[src/rtl/branch_fetch_unit.sv]
// Fetch-stage PC unit: owns the PC, drives the instruction-memory request
// handshake, fills IF/ID, and handles stall, branch redirect/flush and discard.
module branch_fetch_unit #(
  parameter logic [63:0] RESET_PC = 64'h0,
  parameter logic [63:0] PC_STEP  = 64'd4
) (
  input  logic        clk,
  input  logic        reset,
  input  logic [63:0] offset_sh,
  input  logic [63:0] br_pc,
  input  logic        br_taken,
  input  logic        stall,
  output logic        imem_req,
  output logic [63:0] imem_addr,
  input  logic        imem_ack,
  input  logic [31:0] imem_rdata,
  output logic        ifid_valid,
  output logic [63:0] ifid_pc,
  output logic [31:0] ifid_instr,
  output logic [63:0] pc_out
);

  typedef enum logic [1:0] {
    BOOT    = 2'd0,
    FETCH   = 2'd1,
    HOLD    = 2'd2,
    DISCARD = 2'd3
  } state_t;

  state_t      state_reg, state_next;
  logic [63:0] pc_reg, pc_next;
  logic [63:0] fetch_addr_reg, fetch_addr_next;
  logic        ifid_valid_reg, ifid_valid_next;
  logic [63:0] ifid_pc_reg, ifid_pc_next;
  logic [31:0] ifid_instr_reg, ifid_instr_next;
  logic [63:0] skid_pc_reg, skid_pc_next;
  logic [31:0] skid_instr_reg, skid_instr_next;

  logic [63:0] target;
  logic [63:0] seq_pc;

  assign target = br_pc + offset_sh;
  assign seq_pc = fetch_addr_reg + PC_STEP;

  always_comb begin
    state_next      = state_reg;
    pc_next         = pc_reg;
    fetch_addr_next = fetch_addr_reg;
    ifid_valid_next = ifid_valid_reg;
    ifid_pc_next    = ifid_pc_reg;
    ifid_instr_next = ifid_instr_reg;
    skid_pc_next    = skid_pc_reg;
    skid_instr_next = skid_instr_reg;

    case (state_reg)
      BOOT: begin
        state_next = FETCH;
        if (br_taken) begin
          pc_next         = target;
          fetch_addr_next = target;
          ifid_valid_next = 1'b0;
        end else begin
          fetch_addr_next = pc_reg;
        end
      end

      FETCH: begin
        if (br_taken) begin
          pc_next         = target;
          ifid_valid_next = 1'b0;
          if (imem_ack) begin
            fetch_addr_next = target;
          end else begin
            state_next = DISCARD;
          end
        end else if (imem_ack) begin
          pc_next = seq_pc;
          if (stall) begin
            skid_pc_next    = fetch_addr_reg;
            skid_instr_next = imem_rdata;
            state_next      = HOLD;
          end else begin
            ifid_valid_next = 1'b1;
            ifid_pc_next    = fetch_addr_reg;
            ifid_instr_next = imem_rdata;
            fetch_addr_next = seq_pc;
          end
        end
      end

      HOLD: begin
        if (br_taken) begin
          pc_next         = target;
          fetch_addr_next = target;
          ifid_valid_next = 1'b0;
          state_next      = FETCH;
        end else if (!stall) begin
          ifid_valid_next = 1'b1;
          ifid_pc_next    = skid_pc_reg;
          ifid_instr_next = skid_instr_reg;
          fetch_addr_next = pc_reg;
          state_next      = FETCH;
        end
      end

      DISCARD: begin
        // A redirect arriving together with the stale ack retires the stale
        // request and goes straight to the newest target, like FETCH does.
        if (br_taken) begin
          pc_next         = target;
          ifid_valid_next = 1'b0;
          if (imem_ack) begin
            fetch_addr_next = target;
            state_next      = FETCH;
          end
        end else if (imem_ack) begin
          fetch_addr_next = pc_reg;
          state_next      = FETCH;
        end
      end

      default: state_next = BOOT;
    endcase
  end

  always_ff @(posedge clk or posedge reset) begin
    if (reset) begin
      state_reg      <= BOOT;
      pc_reg         <= RESET_PC;
      fetch_addr_reg <= RESET_PC;
      ifid_valid_reg <= 1'b0;
      ifid_pc_reg    <= 64'd0;
      ifid_instr_reg <= 32'd0;
      skid_pc_reg    <= 64'd0;
      skid_instr_reg <= 32'd0;
    end else begin
      state_reg      <= state_next;
      pc_reg         <= pc_next;
      fetch_addr_reg <= fetch_addr_next;
      ifid_valid_reg <= ifid_valid_next;
      ifid_pc_reg    <= ifid_pc_next;
      ifid_instr_reg <= ifid_instr_next;
      skid_pc_reg    <= skid_pc_next;
      skid_instr_reg <= skid_instr_next;
    end
  end

  assign imem_req   = (state_reg == FETCH) || (state_reg == DISCARD);
  assign imem_addr  = fetch_addr_reg;
  assign ifid_valid = ifid_valid_reg;
  assign ifid_pc    = ifid_pc_reg;
  assign ifid_instr = ifid_instr_reg;
  assign pc_out     = pc_reg;

endmodule

[config.mk]
export PLATFORM = ihp-sg13g2
export DESIGN_NAME = branch_fetch_unit
export DESIGN_NICKNAME = d
export VERILOG_FILES = /design/src/rtl/branch_fetch_unit.sv
export SDC_FILE = /design/constraint.sdc
export NUM_CORES = 1
export LEC_CHECK = 0
export BUFFER_PORTS_ARGS = -buffer_cell sg13g2_buf_2
export CAP_MARGIN = 10
export CORE_UTILIZATION = 58
export CTS_BUF_LIST = sg13g2_buf_8 sg13g2_buf_16
export CTS_CLUSTER_SIZE = 4
export DETAILED_ROUTE_END_ITERATION = 10
export HOLD_SLACK_MARGIN = 0.08
export PLACE_DENSITY_LB_ADDON = 0.25
export SYNTH_ARGS = -nofsm -noshare
export SYNTH_HDL_FRONTEND = slang
export SYNTH_SLANG_ARGS = --single-unit
[constraint.sdc]
create_clock -name clk -period 8.75 [get_ports clk]
set_clock_uncertainty 0.2 [all_clocks]
set_input_delay 1.75 -clock clk [delete_from_list [all_inputs] [get_ports clk]]
set_output_delay 1.75 -clock clk [all_outputs]
set_load 0.02 [all_outputs]
==> impl_metrics.ini, run 1 <==
[outcome]
outcome = finished with violations
violations = fanout limit

[layout]
n_antenna_cell = 0
drive_above_1_share_pct = 17.55
multi_input_comb_area_mm2 = 0.01842
syn_to_final_growth_pct = 21.59
seq_area_mm2 = 0.01582
fin_nets = 3126
n_fill_cell = 2836
stdcell_area_mm2 = 0.04511

[sta]
setup_viol = 0
fin_tns_setup_ns = 0
post-route-min-period_ns = 4.444
fin_ws_ns = 4.306
relSlewSlack_pct = 80.73
slew_violations = 0
hold_viol_final = 0
hold_slack_ns = 0.09422
drv_fanout = 1
rsz0062_at_grt = false
tightest_slew_ns = 0.4832
fin_crit_sh_pct = 50.79
clock.fmax_ghz = 0.2250

[synth]
synthMuxAreaShare_pct = 5.835
syn_avg_cell_area_um2 = 14.68
ys_ff_latch = 323
synth_area_mm2 = 0.03710
synth_comb_area_leader = compound AO/OA/AOI/OAI gates
synth-main-ff-cell = dfrbpq_1
synth.yosys.seq_area_share_pct = 42.66
synthXorXnorAreaFrac_pct = 7.434
synthCells = 2527
yosysUniqueCellTypes = 38
synth_compound_area_share_pct = 18.25
yosys_warnings = 1
syn-num-nets = 2692
synthSimpleGateAreaFrac_pct = 18.14

[global_route]
grtUsageTotal_pct = 14.27
antenna_found_initial = 0
metal3_usage_pct = 24.58
grt_first_pass_wirelength_mm = 138.6
metal2_usage_pct = 32.80
grt_max_degree = 17
top_usage_layer = Metal2
use_metal4_pct = 0.4250
grt.overflow.total = 0
grt_pass1_vias = 19604

[place]
post_dp_cell_area_mm2 = 0.04000
post-dp-hpwl_mm = 72.97
gp_congestion = 0.5761
dp_slack_ns = 3.931
io_buffers = 390

[detailed_routing]
drc = 0
ant_nets = 0
vias = 19496
wl_per_cell_um = 31.25
routed_wl_mm = 92.98
dr.pass1.iters = 5
viasPerCell = 6.553
drt_iter0_drc = 1403

[cts]
cts_made_buffers = 98
cts_tree = built
postCtsHoldBufs = 0
cts-root-buf = buf_8
cts_resized = 0
clock_latency_ns = 0.41
cts.sinks = 323
postCtsSetupRepairBufs = 0
path_clk_slew_ns = 0.02
htree_levels = 4
cts_buffer_depth = 3

[hold_path]
min_path_type = reg2reg
hold_depth = 2

[critical_path]
cp-end-kind = register
reg2regPathDepth = 15
crit_arrival_ns = 4.51
critPathLaunchType = input port
crit_required_ns = 8.82
criticalPathCategory = in2reg
worstPathMaxFanout = 6

[pwr]
p_leak_nw = 1481
power.density_mw_per_mm2 = 151.5
peakVddDrop_v = 0.001935

[die]
die_area_mm2 = 0.08289
taps = 0
die_h_um = 287.9
rows = 66
io-pin-count = 391
coreArea_mm2 = 0.06299
fp.dieW_um = 287.9
initial_core_util_pct = 58.90

[flow_run]
max_cap_viol_count = 0
==> final timing paths <==
check                                  start         endpoint  slack, ns
min in group asynchronous              reset  skid_pc_reg[16]       1.68
max in group asynchronous              reset       ifid_valid       5.46
worst min register to register    pc_out[15]       pc_out[15]       0.09
worst max register to register  imem_addr[2]    imem_addr[63]       5.09
worst max-delay path                br_pc[0]    imem_addr[59]       4.31
worst min-delay path              pc_out[15]       pc_out[15]       0.09
==> cells in the mapped netlist, types with 18 or more instances <==
cell | n | area (um^2)
nand2_1 | 212 | 1539
a221oi_1 | 29 | 420.9
o21ai_1 | 191 | 1733
a21oi_1 | 348 | 3157
mux2_1 | 113 | 2050
nand3_1 | 40 | 362.9
nand2b_1 | 30 | 272.2
dfrbpq_1 | 323 | 15820
nor3_1 | 36 | 326.6
and2_1 | 96 | 870.9
inv_1 | 101 | 549.8
a21o_1 | 43 | 546.1
a22oi_1 | 76 | 824.5
buf_2 | 27 | 244.9
xor2_1 | 60 | 870.9
nor2_1 | 308 | 2235
buf_1 | 243 | 1764
nand4_1 | 18 | 196.0
xnor2_1 | 130 | 1887
or2_1 | 18 | 163.3
==> placed cells by master, fill, tap and decap left out, types with 29 or more instances in the layout <==
cell / instances
buf_2: 390
a21oi_1: 348
dfrbpq_1: 323
nor2_1: 308
buf_1: 228
nand2_1: 212
o21ai_1: 191
xnor2_1: 130
mux2_1: 113
buf_16: 112
inv_1: 102
and2_1: 96
a22oi_1: 76
xor2_1: 60
a21o_1: 43
nand3_1: 40
nor3_1: 36
nand2b_1: 30
a221oi_1: 29
==> critical path: stages <==
cell,delay [ns]
buf_2,0.07
a21oi_1,0.11
a221oi_1,0.14
nand2b_1,0.14
a221oi_1,0.34
o21ai_1,0.20
a21oi_2,0.20
a21oi_1,0.12
a221oi_1,0.31
a221oi_1,0.25
o21ai_1,0.17
a21o_1,0.16
a21oi_1,0.10
o21ai_1,0.14
xor2_1,0.18
a22oi_1,0.08
o21ai_1,0.06
==> where the power goes <==
part | switching (mW) | internal, mW | total, mW
clock | 0.648 | 1.86 | 2.51
sequential | 0.273 | 2.65 | 2.92
combinational | 0.848 | 0.555 | 1.40
==> logic make-up (layout without fill, tap and decap cells) <==
kind of cell / after synthesis / after routing
AOI/OAI and AO/OA: 693 / 693
xor gates and xnor gates: 190 / 190
buffers and inverters: 386 / 834
DFF: 323 / 323
muxes: 116 / 116
and+or+nand+nor: 819 / 819
==> per-layer routing <==
layer | vias to the layer above | routed length [um]
Metal1 | 9649 | -
Metal2 | 9142 | 43380
Metal3 | 698 | 44610
Metal4 | 7 | 4941
Metal5 | - | 48
==> through the flow <==
step,std cells,utilization [%],power (mW)
2_1_floorplan,2527,-,3.767
3_3_place_gp,2861,63.50,4.245
3_5_place_dp,2861,63.50,4.295
4_1_cts,2975,71.61,6.818
5_1_grt,2975,71.61,7.055
6_report,2975,71.61,6.833
==> cell type report <==
type,count,share of cell area (%)
Timing Repair Buffer,618,11.51
Clock buffer,113,11.31
Clock inverter,1,0.01207
Multi-Input combinational cell,1818,40.84
Sequential cell,323,35.08
Inverter,102,1.243
Power figures use the tool's default switching activity.
==> run 2: changes to the inputs <==
Settings changed: CORE_UTILIZATION 58 to 52.
Clock period 8.75 ns to 4.04 ns, I/O delays scaled along.
==> run 2 against run 1 <==
  * The run still ends with fanout limit unresolved
  * Hold slack gained 0.0022 ns
  * Critical endpoint is now imem_addr[63]
  * Setup slack lost 3.8 ns
  * Critical path depth shrank 2
  * Clock power grew 120%
  * Critical path type is now reg2reg
  * Combinational power grew 120%
==> impl_metrics.ini, run 2 (same netlist as run 1, synthesis figures left out) <==
[detailed_routing]
drc = 0
dr.pass1.iters = 7
metal3WireLength_mm = 44.55
wl_per_cell_um = 31.38
vias = 19376
drt_iter0_drc = 1156
wl_metal4_mm = 4.292
metal2_length_mm = 44.67
ant_nets = 0
routed_wl_mm = 93.56
viasPerCell = 6.500

[sta]
setup_viol = 0
fin_crit_sh_pct = 86.25
slew_violations = 0
post-route-min-period_ns = 3.484
hold_slack_ns = 0.09644
hold_viol_final = 0
relSlewSlack_pct = 78.41
fin_ws_ns = 0.5555
drv_fanout = 1
tightest_slew_ns = 0.5415
fin_tns_setup_ns = 0
clock.fmax_ghz = 0.2870
rsz0062_at_grt = false

[critical_path]
cp.depth = 15
critPathLaunchType = register
slowest_delay_ns = 0.38
worstPathMaxFanout = 7
path_delay_family = simple AND/OR/NAND/NOR gates
worst-path-buf-inv = 0
crit_arrival_ns = 3.58
criticalPathCategory = reg2reg
crit_required_ns = 4.13
reg2regPathDepth = 15
path_cells = and3_2, nand4_1, nor4_2, nand4_1, nor4_2, nand4_1, nor2_2, and2_2, nand2_2, nor3_2, and3_2, nor3_1, o21ai_1, o21ai_1, a21o_1
cpMaxStageDelayCell = nor4_2
cp-end-kind = register
crit_path_frequent_cell = nand4_1

[pwr]
p_seq_share_pct = 42.7
switching_share_pct = 25.64
intPower_mw = 10.97
power.density_mw_per_mm2 = 326.7
p_leak_nw = 1925
total_power_mw = 14.75
clkPwrFrac_pct = 36.7
combinationalPowerShare_pct = 20.6
peakVddDrop_v = 0.007223
p_sw_mw = 3.783

[global_route]
antenna_found_initial = 0
grt_max_degree = 17
grt_pass1_vias = 19507
grt.overflow.total = 0
grtUsageTotal_pct = 13.02
grt_first_pass_wirelength_mm = 139.2

[place]
post-dp-hpwl_mm = 74.77
place_inst = 2867
post_dp_cell_area_mm2 = 0.04004
gp_congestion = 0.5697
io_buffers = 390
dp_slack_ns = 0.3563

[hold_path]
hold_depth = 2
min_path_type = reg2reg

[cts]
cts_tree = built
postCtsHoldBufs = 0
cts_resized = 0
cts_made_buffers = 98
htree_levels = 4
postCtsSetupRepairBufs = 0
cts_buffer_depth = 3
clock_latency_ns = 0.41
cts.sinks = 323
cts-root-buf = buf_8
path_clk_slew_ns = 0.02

[layout]
seq_area_mm2 = 0.01582
syn_to_final_growth_pct = 21.71
n_antenna_cell = 0
fin_nets = 3132
stdcell_area_mm2 = 0.04515
n_fill_cell = 3547
drive_above_1_share_pct = 17.54
final_util_pct = 64.06
multi_input_comb_area_mm2 = 0.01842
final_common_cell = buf_2
layout_common_cells = buf_2 (390), a21oi_1 (348), dfrbpq_1 (323)
layout.cells.non_filler = 2981

[die]
rows = 70
die_area_mm2 = 0.09127
coreArea_mm2 = 0.07049
io-pin-count = 391
fp.dieW_um = 302.1
initial_core_util_pct = 52.63
die_h_um = 302.1
taps = 0

[outcome]
outcome = finished with violations
violations = fanout limit

[flow_run]
max_cap_viol_count = 0
[run 2: worst paths after layout]
check                             start             to  slack [ns]
setup / recovery           imem_addr[3]  imem_addr[63]        0.56
hold / removal               pc_out[33]     pc_out[33]         0.1
setup reg to reg           imem_addr[3]  imem_addr[63]        0.56
hold reg to reg              pc_out[33]     pc_out[33]         0.1
max in group asynchronous         reset     pc_out[35]        2.12
min in group asynchronous         reset  imem_addr[58]        0.68
[run 2: power groups by stage]
stage	registers (mW)	logic, mW	clock network [mW]
floorplan	6.50	1.60	0
global placement	6.26	2.97	0
detailed placement	6.30	3.01	0
CTS	6.29	3.05	5.42
global route	6.39	3.32	5.57
finish	6.29	3.04	5.42
[run 2: worst reg2reg max path, stage delays in order, from the launching register on]
cell and delay, ns:
dfrbpq_1 0.28, and3_2 0.26, nand4_1 0.25, nor4_2 0.29
nand4_1 0.29, nor4_2 0.38, nand4_1 0.29, nor2_2 0.11
and2_2 0.15, nand2_2 0.07, nor3_2 0.15, and3_2 0.23
nor3_1 0.06, o21ai_1 0.16, o21ai_1 0.08, a21o_1 0.11
[run 2: final cells by class]
cell class	instances	share of cell area (%)
Inverter	102	1.246
Clock inverter	1	0.01205
Multi-Input combinational cell	1818	40.80
Timing Repair Buffer	624	11.60
Sequential cell	323	35.04
Clock buffer	113	11.30
[run 2: routing by layer]
layer | track usage [%] | up-vias | part of all wire [%]
Metal5 | 0 | - | 0.045
Metal4 | 0.7238 | 7 | 4.6
Metal3 | 22.28 | 592 | 48
Metal2 | 29.79 | 9136 | 48
Metal1 | - | 9641 | -
